==> config.mk <==
export PLATFORM = asap7
export DESIGN_NAME = rvc_fetch_ctrl_flat
export DESIGN_NICKNAME = d
export VERILOG_FILES = /design/src/rtl/rvc_fetch_ctrl_if.sv /design/src/rtl/rvc_fetch_ctrl.sv /design/src/flat_wrapper.sv
export SDC_FILE = /design/constraint.sdc
export NUM_CORES = 1
export LEC_CHECK = 0
export BUFFER_PORTS_ARGS = -buffer_cell BUFx2_ASAP7_75t_R
export CORE_ASPECT_RATIO = 0.8
export CORE_MARGIN = 1.5
export CORE_UTILIZATION = 64
export CORNER = BC
export DETAILED_ROUTE_END_ITERATION = 10
export PLACE_DENSITY = 0.88
export SLEW_MARGIN = 10
export SYNTH_ARGS = -nofsm -noshare
export SYNTH_HDL_FRONTEND = slang
export SYNTH_SLANG_ARGS = --single-unit
==> constraint.sdc <==
# times in ps, capacitances in fF
create_clock -name clk -period 769 [get_ports clk]
set_input_delay 38.45 -clock clk [delete_from_list [all_inputs] [get_ports clk]]
set_output_delay 38.45 -clock clk [all_outputs]
set_load 3 [all_outputs]
==> src/rtl/rvc_fetch_ctrl_if.sv <==
// Fetch-side bus bundle: imem request/response, decoder handshake and redirect.
interface rvc_fetch_ctrl_if #(
  parameter int ADDR_WIDTH = 11
);
  logic                  redirect;
  logic [31:0]           redirect_pc;
  logic [ADDR_WIDTH-1:0] imem_addr;
  logic [31:0]           imem_dout;
  logic                  out_valid;
  logic                  out_ready;
  logic [31:0]           out_instr;
  logic [31:0]           out_pc;
  logic                  out_is_comp;

  // Fetch controller side.
  modport master (
    input  redirect, redirect_pc, imem_dout, out_ready,
    output imem_addr, out_valid, out_instr, out_pc, out_is_comp
  );

  // Memory/decoder/branch-unit side.
  modport slave (
    output redirect, redirect_pc, imem_dout, out_ready,
    input  imem_addr, out_valid, out_instr, out_pc, out_is_comp
  );
endinterface

==> src/rtl/rvc_fetch_ctrl.sv <==
// RV32IC fetch controller: word-stream imem reads, 4-halfword realignment
// buffer, 16/32-bit instruction split, valid/ready output and PC redirect.
//
//   state | meaning
//   ------+--------------------------------------------------------------
//   FILL  | after reset/redirect; buffer empty, waiting for the first word
//   RUN   | steady streaming
module rvc_fetch_ctrl #(
  parameter int          ADDR_WIDTH = 11,
  parameter logic [31:0] RESET_PC   = 32'h0000_0000
) (
  input  logic          clk,
  input  logic          reset,
  rvc_fetch_ctrl_if.master bus
);

  typedef enum logic {
    FILL = 1'b0,
    RUN  = 1'b1
  } state_t;

  state_t                state_q, state_d;
  logic [2:0]            count_q, count_d;
  logic [3:0][15:0]      buf_q, buf_d;
  logic                  inflight_q, inflight_d;
  logic [31:0]           pc_q, pc_d;
  logic [ADDR_WIDTH-1:0] fa_q, fa_d;
  logic                  drop_low_q, drop_low_d;
  logic                  out_valid_q, out_valid_d;
  logic [31:0]           out_instr_q, out_instr_d;
  logic                  out_is_comp_q, out_is_comp_d;
  logic [31:0]           out_pc_q, out_pc_d;

  logic                  accept;
  logic [2:0]            pop_n;
  logic [2:0]            count_left;
  logic [3:0][15:0]      shifted;
  logic                  issue;
  logic                  push;
  logic                  drop;
  logic [15:0]           first_hw;
  logic                  comp_n;

  // Redirect PCs are halfword aligned; the LSB carries no information.
  logic                  unused_redirect_lsb;
  assign unused_redirect_lsb = bus.redirect_pc[0];

  // Next-state: pop, refill, push, redirect flush and the registered head view.
  always_comb begin
    state_d       = state_q;
    count_d       = count_q;
    buf_d         = buf_q;
    inflight_d    = inflight_q;
    pc_d          = pc_q;
    fa_d          = fa_q;
    drop_low_d    = drop_low_q;

    // The registered outputs mirror the buffer head, so they decide the pop size.
    accept     = out_valid_q && bus.out_ready && !bus.redirect;
    pop_n      = accept ? (out_is_comp_q ? 3'd1 : 3'd2) : 3'd0;
    count_left = count_q - pop_n;

    case (pop_n)
      3'd1:    shifted = {16'h0, buf_q[3], buf_q[2], buf_q[1]};
      3'd2:    shifted = {16'h0, 16'h0, buf_q[3], buf_q[2]};
      default: shifted = buf_q;
    endcase

    // A fresh word must always fit behind what is left plus what is in flight.
    issue    = ({1'b0, count_left} + {2'b00, inflight_q, 1'b0}) <= 4'd2;
    push     = inflight_q && !bus.redirect;
    drop     = (state_q == FILL) && drop_low_q;
    first_hw = drop ? bus.imem_dout[31:16] : bus.imem_dout[15:0];

    buf_d   = shifted;
    count_d = count_left;
    if (push) begin
      for (int i = 0; i < 4; i++) begin
        if (3'(i) == count_left) begin
          buf_d[i] = first_hw;
        end
        if (!drop && (3'(i) == (count_left + 3'd1))) begin
          buf_d[i] = bus.imem_dout[31:16];
        end
      end
      count_d    = count_left + (drop ? 3'd1 : 3'd2);
      state_d    = RUN;
      drop_low_d = 1'b0;
    end

    pc_d       = pc_q + {28'h0, pop_n, 1'b0};
    inflight_d = issue;
    fa_d       = issue ? (fa_q + ADDR_WIDTH'(1)) : fa_q;

    // Redirect wins over everything: the read issued this cycle (old fa) and
    // any response arriving now both belong to the discarded stream.
    if (bus.redirect) begin
      buf_d      = '0;
      count_d    = 3'd0;
      inflight_d = 1'b0;
      pc_d       = {bus.redirect_pc[31:1], 1'b0};
      fa_d       = bus.redirect_pc[ADDR_WIDTH+1:2];
      drop_low_d = bus.redirect_pc[1];
      state_d    = FILL;
    end

    // Head instruction as it will appear next cycle.
    comp_n        = buf_d[0][1:0] != 2'b11;
    out_valid_d   = comp_n ? (count_d != 3'd0) : (count_d >= 3'd2);
    out_is_comp_d = out_valid_d && comp_n;
    if (!out_valid_d) begin
      out_instr_d = 32'h0;
    end else if (comp_n) begin
      out_instr_d = {16'h0, buf_d[0]};
    end else begin
      out_instr_d = {buf_d[1], buf_d[0]};
    end
    out_pc_d = pc_d;
  end

  // State and output registers; reset clears everything, including inflight.
  always_ff @(posedge clk or posedge reset) begin
    if (reset) begin
      state_q       <= FILL;
      count_q       <= 3'd0;
      buf_q         <= '0;
      inflight_q    <= 1'b0;
      pc_q          <= RESET_PC;
      fa_q          <= RESET_PC[ADDR_WIDTH+1:2];
      drop_low_q    <= RESET_PC[1];
      out_valid_q   <= 1'b0;
      out_instr_q   <= 32'h0;
      out_is_comp_q <= 1'b0;
      out_pc_q      <= RESET_PC;
    end else begin
      state_q       <= state_d;
      count_q       <= count_d;
      buf_q         <= buf_d;
      inflight_q    <= inflight_d;
      pc_q          <= pc_d;
      fa_q          <= fa_d;
      drop_low_q    <= drop_low_d;
      out_valid_q   <= out_valid_d;
      out_instr_q   <= out_instr_d;
      out_is_comp_q <= out_is_comp_d;
      out_pc_q      <= out_pc_d;
    end
  end

  assign bus.imem_addr   = fa_q;
  assign bus.out_valid   = out_valid_q;
  assign bus.out_instr   = out_instr_q;
  assign bus.out_is_comp = out_is_comp_q;
  assign bus.out_pc      = out_pc_q;

endmodule

==> src/flat_wrapper.sv <==
// flat-port wrapper written by rule: the top's interface ports become plain ports
module rvc_fetch_ctrl_flat 
#(
  parameter int          ADDR_WIDTH = 11,
  parameter logic [31:0] RESET_PC   = 32'h0000_0000
)
  (clk, reset, bus_redirect, bus_redirect_pc, bus_imem_dout, bus_out_ready, bus_imem_addr, bus_out_valid, bus_out_instr, bus_out_pc, bus_out_is_comp);
  rvc_fetch_ctrl_if #(.ADDR_WIDTH(ADDR_WIDTH)) bus_i ();
  input  logic clk;
  input  logic reset;
  input wire logic [$bits(bus_i.redirect)-1:0] bus_redirect;
  input wire logic [$bits(bus_i.redirect_pc)-1:0] bus_redirect_pc;
  input wire logic [$bits(bus_i.imem_dout)-1:0] bus_imem_dout;
  input wire logic [$bits(bus_i.out_ready)-1:0] bus_out_ready;
  output wire logic [$bits(bus_i.imem_addr)-1:0] bus_imem_addr;
  output wire logic [$bits(bus_i.out_valid)-1:0] bus_out_valid;
  output wire logic [$bits(bus_i.out_instr)-1:0] bus_out_instr;
  output wire logic [$bits(bus_i.out_pc)-1:0] bus_out_pc;
  output wire logic [$bits(bus_i.out_is_comp)-1:0] bus_out_is_comp;
  assign bus_i.redirect = bus_redirect;
  assign bus_i.redirect_pc = bus_redirect_pc;
  assign bus_i.imem_dout = bus_imem_dout;
  assign bus_i.out_ready = bus_out_ready;
  assign bus_imem_addr = bus_i.imem_addr;
  assign bus_out_valid = bus_i.out_valid;
  assign bus_out_instr = bus_i.out_instr;
  assign bus_out_pc = bus_i.out_pc;
  assign bus_out_is_comp = bus_i.out_is_comp;
  rvc_fetch_ctrl #(.ADDR_WIDTH(ADDR_WIDTH), .RESET_PC(RESET_PC)) u_core (.clk(clk), .reset(reset), .bus(bus_i));
endmodule
# Word level (Yosys, flattened, before mapping)
# Index checks and enable logic that the tools add are counted.
[classes]
bitwise = 1
n_lt_le_gt_ge = 2
reduce_logical = 16
eq_ne = 9
muxes = 28
n_addsub = 6
[ops]
columns = ["op", "count"]
rows = [
  ["$mux W16", 9],
  ["$mux W64", 2],
  ["$pmux W64 S2", 1],
  ["$mux W32", 3],
  ["$add A32 B4 Y32", 1],
  ["$mux W11", 2],
  ["$eq A2 B3 Y1 const A", 4],
  ["$add A11 B1 Y11 const B", 1],
  ["$logic_and A1 B1 Y1", 9],
  ["$mux W3", 3],
  ["$eq A1 B3 Y1 const A", 2],
  ["$logic_not A3 Y1", 2],
  ["$mux W1", 6],
  ["$add A3 B2 Y4", 1],
  ["$le A4 B2 Y1 const B", 1],
  ["$mux W2", 2],
  ["$reduce_bool A2 Y1", 2],
  ["$add A3 B1 Y3 const B", 1],
  ["$add A3 B3 Y3", 1],
  ["$eq A3 B1 Y1 const B", 1],
  ["$eq A3 B2 Y1 const B", 1],
  ["$ge A3 B2 Y1 const B", 1],
  ["$reduce_bool A3 Y1", 1],
  ["$sub A3 B3 Y3", 1],
  ["3 further kinds", 4],
]
[word_totals]
word_cells = 75
output_inout_bits = 77
reg_bits = 147
in_bits = 68

# Longest topological paths before layout
# Gate-level depths: netlist of the first run.
[logic_depth]
word_depth = 13
mapped_depth = 14
ltp_nobuf = 12

# Least setup slack after synthesis of the first run
# Ideal clock, no wire load.
[synth_timing]
path_type = "input -> register"
start = "in bus_out_ready"
end = "reg u_core.out_instr_q[16] (netlist: u_core.bus.out_instr[16])"
setup_slack_ps = 376.5
arrival_time_ps = 377.8
setup_time_ps = 14.7
n_path_buf = 2
t_required_ps = 754.3
cell_stages = 13
path_cell_list = "INVx1 -> BUFx2 -> OR3x1 -> OR2x2 -> FAx1 -> INVx1 -> AND5x2 -> AOI22x1 -> OA31x2 -> INVx1 -> AND3x1 -> BUFx3 -> OA21x2"
[synth_lines]
columns = ["item", "line_no", "source"]
rows = [
  ["start: declaration", "flat_wrapper.sv:14", "input wire logic [$bits(bus_i.out_ready)-1:0] bus_out_ready;"],
  ["end signal: assignment", "rvc_fetch_ctrl.sv:144", "out_instr_q <= out_instr_d;"],
  ["end: declaration", "rvc_fetch_ctrl.sv:30", "logic [31:0] out_instr_q, out_instr_d;"],
]

==> results.json, run 1 <==
{
  "synth_top_area_share_pct": 37.8,
  "cap_violations": 0,
  "cts_buffer_depth": 2,
  "r2r_start": "u_core.bus.out_is_comp$_DFF_PP0_",
  "hp-class": "in -> reg",
  "grt_first_pass_wirelength_um": 5550,
  "crit_family": "simple AND/OR/NAND/NOR gates",
  "worstPathArrival_ps": 587,
  "fin_skew_ps": 6.52,
  "ctsHtreeMaxLevel": 4,
  "outcome": "complete, no violations",
  "hp-start": "bus_imem_dout[17]",
  "fp.dieW_um": 19.9,
  "clk_latency_ps": 66,
  "final_common_cell": "BUFx2",
  "worstPathCellList": "BUFx3 -> OR2x2 -> OR3x1 -> OR2x2 -> FAx1 -> INVx1 -> AND5x2 -> AOI22x1 -> OA31x2 -> INVx1 -> AND3x1 -> AND2x2",
  "yosys_most_used_dff": "DFFASRHQNx1",
  "worst-r2r-setup-slack_ps": 232,
  "tightest_slew_ps": 243,
  "grt_pass1_vias": 10800,
  "die_y_um": 16.5,
  "setup_viol_count_final": 0,
  "slew_violations": 0,
  "hold_viol": 0,
  "yosysWarnings": 1,
  "finalCritPeriodShare_pct": 69.8,
  "synth_area_leaders": "DFFASRHQNx1 38%, AO21x1 8.4%, OA21x2 5.0%",
  "final_cell_mix": "195 x BUFx2, 146 x DFFASRHQNx1, 146 x TIEHIx1",
  "num_vias": 12100,
  "gp_congestion": 0.594,
  "postCtsSetupBuffers": 0,
  "yosysTopAreaCell": "DFFASRHQNx1",
  "min_period_ps": 537,
  "synth-seq-cells": 146,
  "setup_tns_ps": 0,
  "grt_start_max_net_pins": 78,
  "reg2reg_to": "u_core.bus.out_instr[29]$_DFF_PP0_",
  "grt.overflow.total": 0,
  "p_per_area_mw_per_mm2": 8400,
  "viasPerCell": 8.22,
  "min_to": "u_core.buf_q[33]$_DFF_PP0_",
  "min_path_cells": 2,
  "firstDrtPassIters": 5,
  "ys_seq_area_share_pct": 37.8,
  "cts_root_buffer": "BUFx4",
  "diodes": 0,
  "slew_headroom_pct": 24.1,
  "critPathSlowestCell": "FAx1",
  "grt_setup_unrepaired": "false",
  "crit_fanout": 49,
  "synth_cells": 1097,
  "wl_per_cell_um": 2.47,
  "path_clk_slew_ps": 13,
  "max_stage_delay_ps": 73,
  "cp-end-kind": "flop",
  "drive_above_1_share_pct": 37.6,
  "start_util_pct": 65.6,
  "cp.buffers_inverters": 3,
  "ant_nets": 0,
  "power.total_mw": 1.41,
  "critPathLaunchType": "flop",
  "cts_buffers": 17,
  "cts_tree": "built",
  "top_level_ports": 145,
  "cts_resized": 0,
  "io_buffers": 142,
  "grt_usage_pct": 13.3,
  "syn_area_per_cell_um2": 0.133,
  "ir_worst_vdd_mv": 3.35,
  "hold_slack_ps": 2.63,
  "dieArea_um2": 329,
  "max_freq_ghz": 1.86,
  "routed_wl_um": 3650,
  "reg2regPathDepth": 12,
  "leakagePower_nw": 89.1,
  "critical_path_class": "reg -> reg",
  "required_ps": 819,
  "synth_area_um2": 146,
  "drtIter0Drc": 467,
  "num_rows": 49,
  "nets": 1436,
  "area_growth_pct": 15.1,
  "async_flop_share_pct": 100,
  "numClockSinks": 146,
  "synthDistinctLibCells": 44,
  "drc": 0,
  "core_area_um2": 223,
  "dpl.hpwl_um": 2330
}
[power by group]
| part | internal, mW | switching (mW) | leakage [nW] | total (mW) |
|---|---|---|---|---|
| sequential | 0.300 | 0.0626 | 15.5 | 0.363 |
| clock | 0.178 | 0.118 | 4.90 | 0.296 |
| combinational | 0.349 | 0.406 | 68.7 | 0.755 |
[worst register-to-register path: stages (launching register included)]
cell	delay, ps
DFFASRHQNx1	39
BUFx3	39
OR2x2	48
OR3x1	39
OR2x2	27
FAx1	74
INVx1	48
AND5x2	56
AOI22x1	18
OA31x2	30
INVx1	14
AND3x1	61
AND2x2	32
[per-stage QoR]
stage,setup slack [ps],instance area (um2),std cells,utilization [%]
floorplan,377,153,1242,-
global placement,245,159,1394,71.5
detailed placement,244,159,1394,71.5
CTS,243,168,1473,75.5
global route,227,168,1477,75.6
finish,232,168,1477,75.6
[logic make-up (layout without fill, tap and decap cells)]
kind of cell | count (synthesis) | count (layout) | share of synthesized area (%)
AO/OA/AOI/OAI | 379 | 379 | 29.6
AND/OR/NAND/NOR | 316 | 316 | 19.8
buffers and inverters | 217 | 354 | 8.59
flip-flops | 146 | 146 | 37.8
XOR/XNOR | 36 | 36 | 4.01
other | 2 | 147 | 0.0598
adder cells (fa/ha/maj) | 1 | 1 | 0.139
[state kept, by name, summed over array words and instances, names as in the netlist, 3 cells and up]
name                  count
u_core.buf_q             64
u_core.bus.out_instr     32
u_core.pc_q              31
u_core.bus.imem_addr     11
u_core.count_q            3
[per-layer routing]
metal  track usage (%)  up-vias  wire length (um)
M7                   0        -                 0
M6                   0        0                 5
M5                3.03        5               123
M4                4.70      172               646
M3                27.1     1302              1770
M2                30.3     6428              1100
M1                   -     4241                 -
[repair_timing]
action,CTS,global route
endpoints found under the hold margin,52,6
endpoints found under the setup margin,0,0
hold buffers,48,4
[synthesized netlist by cell type, drive strengths merged (2+ instances only)]
| master | instances |
|---|---|
| OR3 | 41 |
| OA211 | 51 |
| AND2 | 69 |
| AO32 | 13 |
| NAND2 | 54 |
| OAI21 | 26 |
| OA21 | 72 |
| DFFASRHQN | 146 |
| OA221 | 4 |
| OR2 | 19 |
| NOR2 | 33 |
| AO211 | 7 |
| AND5 | 2 |
| AO222 | 12 |
| AO221 | 29 |
| AOI21 | 4 |
| AO31 | 4 |
| OR5 | 12 |
| OA31 | 7 |
| AO21 | 144 |
| INV | 121 |
| BUF | 96 |
| NAND3 | 3 |
| AND3 | 58 |
| XNOR2 | 35 |
| AOI211 | 3 |
| OR4 | 16 |
| AND4 | 8 |
[cell type report]
class	instances	area, um2
Multi-Input combinational cell	732	78.3
Sequential cell	146	55.3
Fill cell	1107	54.4
Timing Repair Buffer	202	14.8
Tie cell	147	6.43
Inverter	121	5.34
Clock buffer	25	4.84
Tap cell	98	2.86
Clock inverter	6	0.496
[how the worst max path moves through the flow]
stage                                     start  cells past startpoint  slack [ps]                            endpoint
5_1_grt        u_core.bus.out_is_comp$_DFF_PP0_                     12         227  u_core.bus.out_instr[22]$_DFF_PP0_
3_5_place_dp                       bus_redirect                     12         244  u_core.bus.out_instr[29]$_DFF_PP0_
6_report       u_core.bus.out_is_comp$_DFF_PP0_                     12         232  u_core.bus.out_instr[29]$_DFF_PP0_
2_1_floorplan                     bus_out_ready                     13         377  u_core.bus.out_instr[16]$_DFF_PP0_
4_1_cts        u_core.bus.out_is_comp$_DFF_PP0_                     12         243  u_core.bus.out_instr[30]$_DFF_PP0_
3_3_place_gp                       bus_redirect                     12         245  u_core.bus.out_instr[29]$_DFF_PP0_
(Power assumes the default switching activity.)
==> inputs of run 2 (changes only) <==
--- a/config.mk
+++ b/config.mk
@@ -8,10 +8,10 @@
 export BUFFER_PORTS_ARGS = -buffer_cell BUFx2_ASAP7_75t_R
 export CORE_ASPECT_RATIO = 0.8
 export CORE_MARGIN = 1.5
-export CORE_UTILIZATION = 64
+export CORE_UTILIZATION = 54
 export CORNER = BC
 export DETAILED_ROUTE_END_ITERATION = 10
-export PLACE_DENSITY = 0.88
+export PLACE_DENSITY = 0.8
 export SLEW_MARGIN = 10
 export SYNTH_ARGS = -nofsm -noshare
 export SYNTH_HDL_FRONTEND = slang
==> constraint.sdc (replaced) <==
# times in ps, capacitances in fF
create_clock -name clk -period 470 [get_ports clk]
set_input_delay 23.5 -clock clk [delete_from_list [all_inputs] [get_ports clk]]
set_output_delay 23.5 -clock clk [all_outputs]
set_load 3 [all_outputs]
==> run 2 against run 1 <==
Net effect: clock power rose by 51%; clock skew is 2.2 ps lower; non-clock buffer count increased by 60; die area rose by 15%; sequential cell count is the same; count of clock-buffer cells in the layout down 4; routed wire length rose by 8.1%.
==> results.json, run 2 (synthesis gave the netlist of run 1 again) <==
{
  "clk_latency_ps": 64,
  "setup_viol_count_final": 0,
  "viasPerCell": 7.96,
  "grt_first_pass_wirelength_um": 6010,
  "ir_worst_vdd_mv": 5.98,
  "grt_start_max_net_pins": 73,
  "required_ps": 519,
  "start_util_pct": 54.7,
  "cap_violations": 0,
  "fill_cells": 1414,
  "worstPathArrival_ps": 481,
  "io_buffers": 142,
  "cts_buffers": 17,
  "outcome": "complete, no violations",
  "die_y_um": 17.7,
  "top_level_ports": 145,
  "finalWorstSetupSlack_ps": 37.9,
  "firstDrtPassIters": 4,
  "slew_violations": 0,
  "area_growth_pct": 18.3,
  "power.share.combinational_pct": 55.3,
  "pwr-share-seq_pct": 25.3,
  "grt_pass1_vias": 11000,
  "cts_buffer_depth": 2,
  "final_common_cell": "BUFx2",
  "r2r_start": "u_core.bus.out_is_comp$_DFF_PP0_",
  "numClockSinks": 146,
  "crit_fanout": 16,
  "largest_reg_flops": 64,
  "hold_viol": 0,
  "cts_resized": 0,
  "slew_headroom_pct": 43.8,
  "path_clk_slew_ps": 12,
  "cts_hold_buffers": 99,
  "core_area_um2": 268,
  "ant_nets": 0,
  "cp-end-kind": "flop",
  "cp.buffers_inverters": 2,
  "top_register": "u_core.buf_q",
  "leakagePower_nw": 91.8,
  "num_rows": 54,
  "gp_congestion": 0.588,
  "final_cell_mix": "244 x BUFx2, 146 x DFFASRHQNx1, 146 x TIEHIx1",
  "crit_family": "simple AND/OR/NAND/NOR gates",
  "drtIter0Drc": 373,
  "drc": 0,
  "cts_root_buffer": "BUFx4",
  "diodes": 0,
  "fin_skew_ps": 4.35,
  "grt_setup_unrepaired": "false",
  "postCtsSetupBuffers": 0,
  "routed_wl_um": 3940,
  "max_stage_delay_ps": 61,
  "grt_usage_pct": 12.4,
  "min_period_ps": 432,
  "internal-power_mw": 1.32,
  "setup_tns_ps": 0,
  "hp-start": "bus_imem_dout[16]",
  "cts_tree": "built",
  "critPathSlowestCell": "AND3x1",
  "fp.dieW_um": 21.4,
  "p_switching_mw": 0.982,
  "power.share.clock_pct": 19.4,
  "hp-class": "in -> reg",
  "critPathLaunchType": "flop",
  "wl_per_cell_um": 2.55,
  "worstPathCellList": "OR2x2 -> OR3x1 -> OR2x2 -> FAx1 -> INVx1 -> AND5x2 -> AOI22x1 -> OA31x2 -> INVx1 -> AND3x1 -> AND2x2",
  "cp-startpoint": "u_core.bus.out_is_comp$_DFF_PP0_",
  "dpl.hpwl_um": 2530,
  "nets": 1496,
  "max_freq_ghz": 2.31,
  "switching_share_pct": 42.6,
  "num_vias": 12300,
  "critical_path_class": "reg -> reg",
  "drive_above_1_share_pct": 40.3,
  "dp_slack_ps": 44.9,
  "p_per_area_mw_per_mm2": 13300,
  "dieArea_um2": 379,
  "finalCritPeriodShare_pct": 91.9,
  "ctsHtreeMaxLevel": 4,
  "tightest_slew_ps": 180,
  "grt.overflow.total": 0
}
-- run 2: changes by cell type in the layout (fill, tap and decap cells not counted), sizes merged --
| cell | before | now |
|---|---|---|
| CKINVDC | 0 | 1 |
| INV | 127 | 131 |
| BUF | 227 | 283 |
-- run 2: cell type report --
type | count | area, um2 | share of cell area [%]
clock inverter | 11 | 1.15 | 0.665
clock buffer | 21 | 3.92 | 2.26
tap | 108 | 3.15 | 1.82
sequential | 146 | 55.3 | 32.0
inverter | 121 | 5.34 | 3.08
tie | 147 | 6.43 | 3.71
timing repair buffer | 262 | 19.5 | 11.3
multi-input combinational | 732 | 78.3 | 45.2
-- run 2: stage by stage --
| stage | area, um2 | cells | total power, mW | utilization (%) | hold WS [ps] |
|---|---|---|---|---|---|
| final | 173 | 1548 | 2.30 | 64.7 | 3.99 |
| after global routing | 173 | 1548 | 2.36 | 64.7 | 1.67 |
| after CTS | 173 | 1547 | 2.28 | 64.7 | 0.829 |
| after detailed placement | 161 | 1416 | 1.82 | 60.1 | 37.6 |
| after global placement | 161 | 1416 | 1.81 | 60.1 | 37.5 |
| after floorplan | 153 | 1242 | 1.67 | - | 25.8 |
-- run 2: worst register-to-register path, delay by kind of cell (launching register included) --
family                     cells  stage delay (ps)
and+or+nand+nor                6              239
AOI/OAI and AO/OA              2               47
buffers and inverters          2               43
DFF                            1               47
adders and majority gates      1               41
-- run 2: path summary, 6_finish.rpt --
kind	slack (ps)	to	cells after the start
max in group asynchronous	351	u_core.bus.out_instr[30]$_DFF_PP0_	5
setup / recovery	38	u_core.bus.out_instr[30]$_DFF_PP0_	11
hold reg to reg	53	u_core.buf_q[5]$_DFF_PP0_	2
min in group asynchronous	7	u_core.bus.imem_addr[5]$_DFFE_PP0P_	4
hold / removal	4	u_core.buf_q[48]$_DFF_PP0_	3
setup reg to reg	38	u_core.bus.out_instr[30]$_DFF_PP0_	11
-- run 2: routing by layer --
metal	global-route usage (%)	up-vias	part of all wire, %	routed length, um
M3	24.7	1195	49	1910
M1	-	4360	-	-
M2	29.1	6605	33	1290
M6	0.585	0	0.18	7
M7	0	-	0	0
M5	2.66	4	3.0	118
M4	3.68	154	15	610
-- run 2: power groups by stage --
stage	Sequential, mW	Clock (mW)	Combinational, mW
floorplan	0.570	0	1.10
global placement	0.587	0	1.22
detailed placement	0.587	0	1.23
CTS	0.581	0.448	1.25
global route	0.588	0.461	1.32
finish	0.582	0.447	1.28
==> inputs of run 3 (changes only) <==
--- a/config.mk
+++ b/config.mk
@@ -12,6 +12,7 @@
 export CORNER = BC
 export DETAILED_ROUTE_END_ITERATION = 10
 export PLACE_DENSITY = 0.8
+export RECOVER_POWER = 25
 export SLEW_MARGIN = 10
 export SYNTH_ARGS = -nofsm -noshare
 export SYNTH_HDL_FRONTEND = slang
==> run 3 against run 2 <==
Net effect: the run now ends with capacitance limit, slew limit unresolved; via count rose by 0.76%; clock skew is essentially flat; total power hardly changed; maximum frequency shrank 0.18%; sequential power hardly changed; sequential share of layout area about the same; critical path type unchanged; highest routed layer unchanged.
==> results.json, run 3 (synthesis gave the netlist of run 1 again) <==
{
  "outcome": "finished, violations left",
  "violations": "capacitance limit, slew limit",
  "fin_skew_ps": 4.36,
  "max_freq_ghz": 2.31,
  "top_level_ports": 145,
  "top_register": "u_core.buf_q",
  "grt_start_max_net_pins": 73,
  "switching_share_pct": 42.6,
  "cts_resized": 0,
  "worstPathArrival_ps": 481,
  "ctsHtreeMaxLevel": 4,
  "num_vias": 12400,
  "routed_wl_um": 3950,
  "hold_viol": 0,
  "cts_tree": "built",
  "cts_buffers": 17,
  "die_y_um": 17.7,
  "drive_above_1_share_pct": 40.2,
  "setup_viol_count_final": 0,
  "gp_congestion": 0.588,
  "min_period_ps": 433,
  "slew_violations": 62,
  "grt.overflow.total": 0,
  "numClockSinks": 146,
  "final_common_cell": "BUFx2",
  "wl_per_cell_um": 2.55,
  "path_clk_slew_ps": 12,
  "viasPerCell": 8.02,
  "power.share.combinational_pct": 55.4,
  "grt_setup_unrepaired": "false",
  "clk_latency_ps": 65,
  "drtIter0Drc": 381,
  "cp-end-kind": "flop",
  "hold_slack_ps": 3.77,
  "cap_violations": 1,
  "ir_worst_vdd_mv": 6.00,
  "fin_util_pct": 64.6,
  "nets": 1496,
  "fp.dieW_um": 21.4,
  "critPathLaunchType": "flop",
  "wl_m2_um": 1270,
  "critPathSlowestCell": "AND3x1",
  "diodes": 0,
  "firstDrtPassIters": 4,
  "p_per_area_mw_per_mm2": 13300,
  "num_rows": 54,
  "hp-class": "in -> reg",
  "slew_headroom_pct": -29.9,
  "io_buffers": 142,
  "cts_buffer_depth": 2,
  "cts_hold_buffers": 99,
  "power.share.clock_pct": 19.4,
  "critical_path_class": "reg -> reg",
  "drc": 0,
  "wl_m4_um": 622,
  "crit_family": "simple AND/OR/NAND/NOR gates",
  "internal-power_mw": 1.32,
  "dieArea_um2": 379,
  "postCtsSetupBuffers": 0,
  "core_area_um2": 268,
  "final_cell_mix": "246 x BUFx2, 146 x DFFASRHQNx1, 146 x TIEHIx1",
  "finalCritPeriodShare_pct": 92.1,
  "grt_first_pass_wirelength_um": 6010,
  "p_switching_mw": 0.982,
  "cp.buffers_inverters": 2,
  "worstPathCellList": "OR2x2 -> OR3x1 -> OR2x2 -> FAx1 -> INVx1 -> AND5x2 -> AOI22x1 -> OA31x2 -> INVx1 -> AND3x1 -> AND2x2",
  "largest_reg_flops": 64,
  "ant_nets": 0,
  "route.m3.wl_um": 1930,
  "tightest_slew_ps": 416,
  "pwr-share-seq_pct": 25.3,
  "crit_fanout": 16,
  "leakagePower_nw": 91.7,
  "area_growth_pct": 18.3,
  "max_stage_delay_ps": 62,
  "grt_usage_pct": 12.4,
  "setup_tns_ps": 0,
  "dpl.hpwl_um": 2530,
  "start_util_pct": 54.7,
  "required_ps": 519,
  "grt_pass1_vias": 11000,
  "cts_root_buffer": "BUFx4"
}
==> run 3: cell count changes in the layout (fill, tap and decap cells not counted) <==
cell	delta
BUFx2	+2
BUFx3	-1
BUFx6f	-1
INVx1	+1
INVx3	-1
==> run 3: power by group through the flow <==
| stage | clock network, mW | registers (mW) | logic [mW] |
|---|---|---|---|
| floorplan | 0 | 0.570 | 1.10 |
| global placement | 0 | 0.587 | 1.22 |
| detailed placement | 0 | 0.587 | 1.23 |
| CTS | 0.448 | 0.581 | 1.25 |
| global route | 0.461 | 0.589 | 1.32 |
| finish | 0.446 | 0.583 | 1.28 |
==> run 3: metrics by stage <==
stage,area [um2],worst slack (ps),instances,power (mW)
global placement,161,48.2,1416,1.81
finish,173,37.2,1548,2.31
CTS,173,45.2,1547,2.28
detailed placement,161,44.9,1416,1.82
floorplan,153,80.1,1242,1.67
global route,173,28.6,1548,2.36
==> run 3: layer usage <==
metal	part of all wire [%]	GRT usage, %	vias up
M7	0	0	-
M6	0.20	0.585	0
M5	2.9	2.66	4
M4	16	3.68	152
M3	49	24.7	1213
M2	32	29.1	6683
M1	-	-	4360
==> run 3: layout make-up <==
class | instances | area, um2
Timing Repair Buffer | 262 | 19.4
Tap cell | 108 | 3.15
Clock inverter | 11 | 1.15
Tie cell | 147 | 6.43
Sequential cell | 146 | 55.3
Inverter | 121 | 5.31
Multi-Input combinational cell | 732 | 78.3
Fill cell | 1415 | 94.6
Clock buffer | 21 | 3.92
==> run 3: tightest hold or removal path: cells and delay by family <==
| kind | cells | cell delay (ps) |
|---|---|---|
| AOI/OAI and AO/OA | 1 | 19 |
| buffers and inverters | 1 | 14 |
| and+or+nand+nor | 1 | 21 |
==> run 3: path summary, 6_finish.rpt <==
| path | slack, ps | start | to | cells after the start |
|---|---|---|---|---|
| setup / recovery | 37 | u_core.bus.out_is_comp$_DFF_PP0_ | u_core.bus.out_instr[30]$_DFF_PP0_ | 11 |
| hold / removal | 4 | bus_imem_dout[16] | u_core.buf_q[48]$_DFF_PP0_ | 3 |
| setup reg to reg | 37 | u_core.bus.out_is_comp$_DFF_PP0_ | u_core.bus.out_instr[30]$_DFF_PP0_ | 11 |
| hold reg to reg | 53 | u_core.buf_q[8]$_DFF_PP0_ | u_core.buf_q[8]$_DFF_PP0_ | 2 |
| max in group asynchronous | 184 | reset | u_core.buf_q[42]$_DFF_PP0_ | 5 |
| min in group asynchronous | 78 | reset | u_core.bus.imem_addr[5]$_DFFE_PP0P_ | 4 |
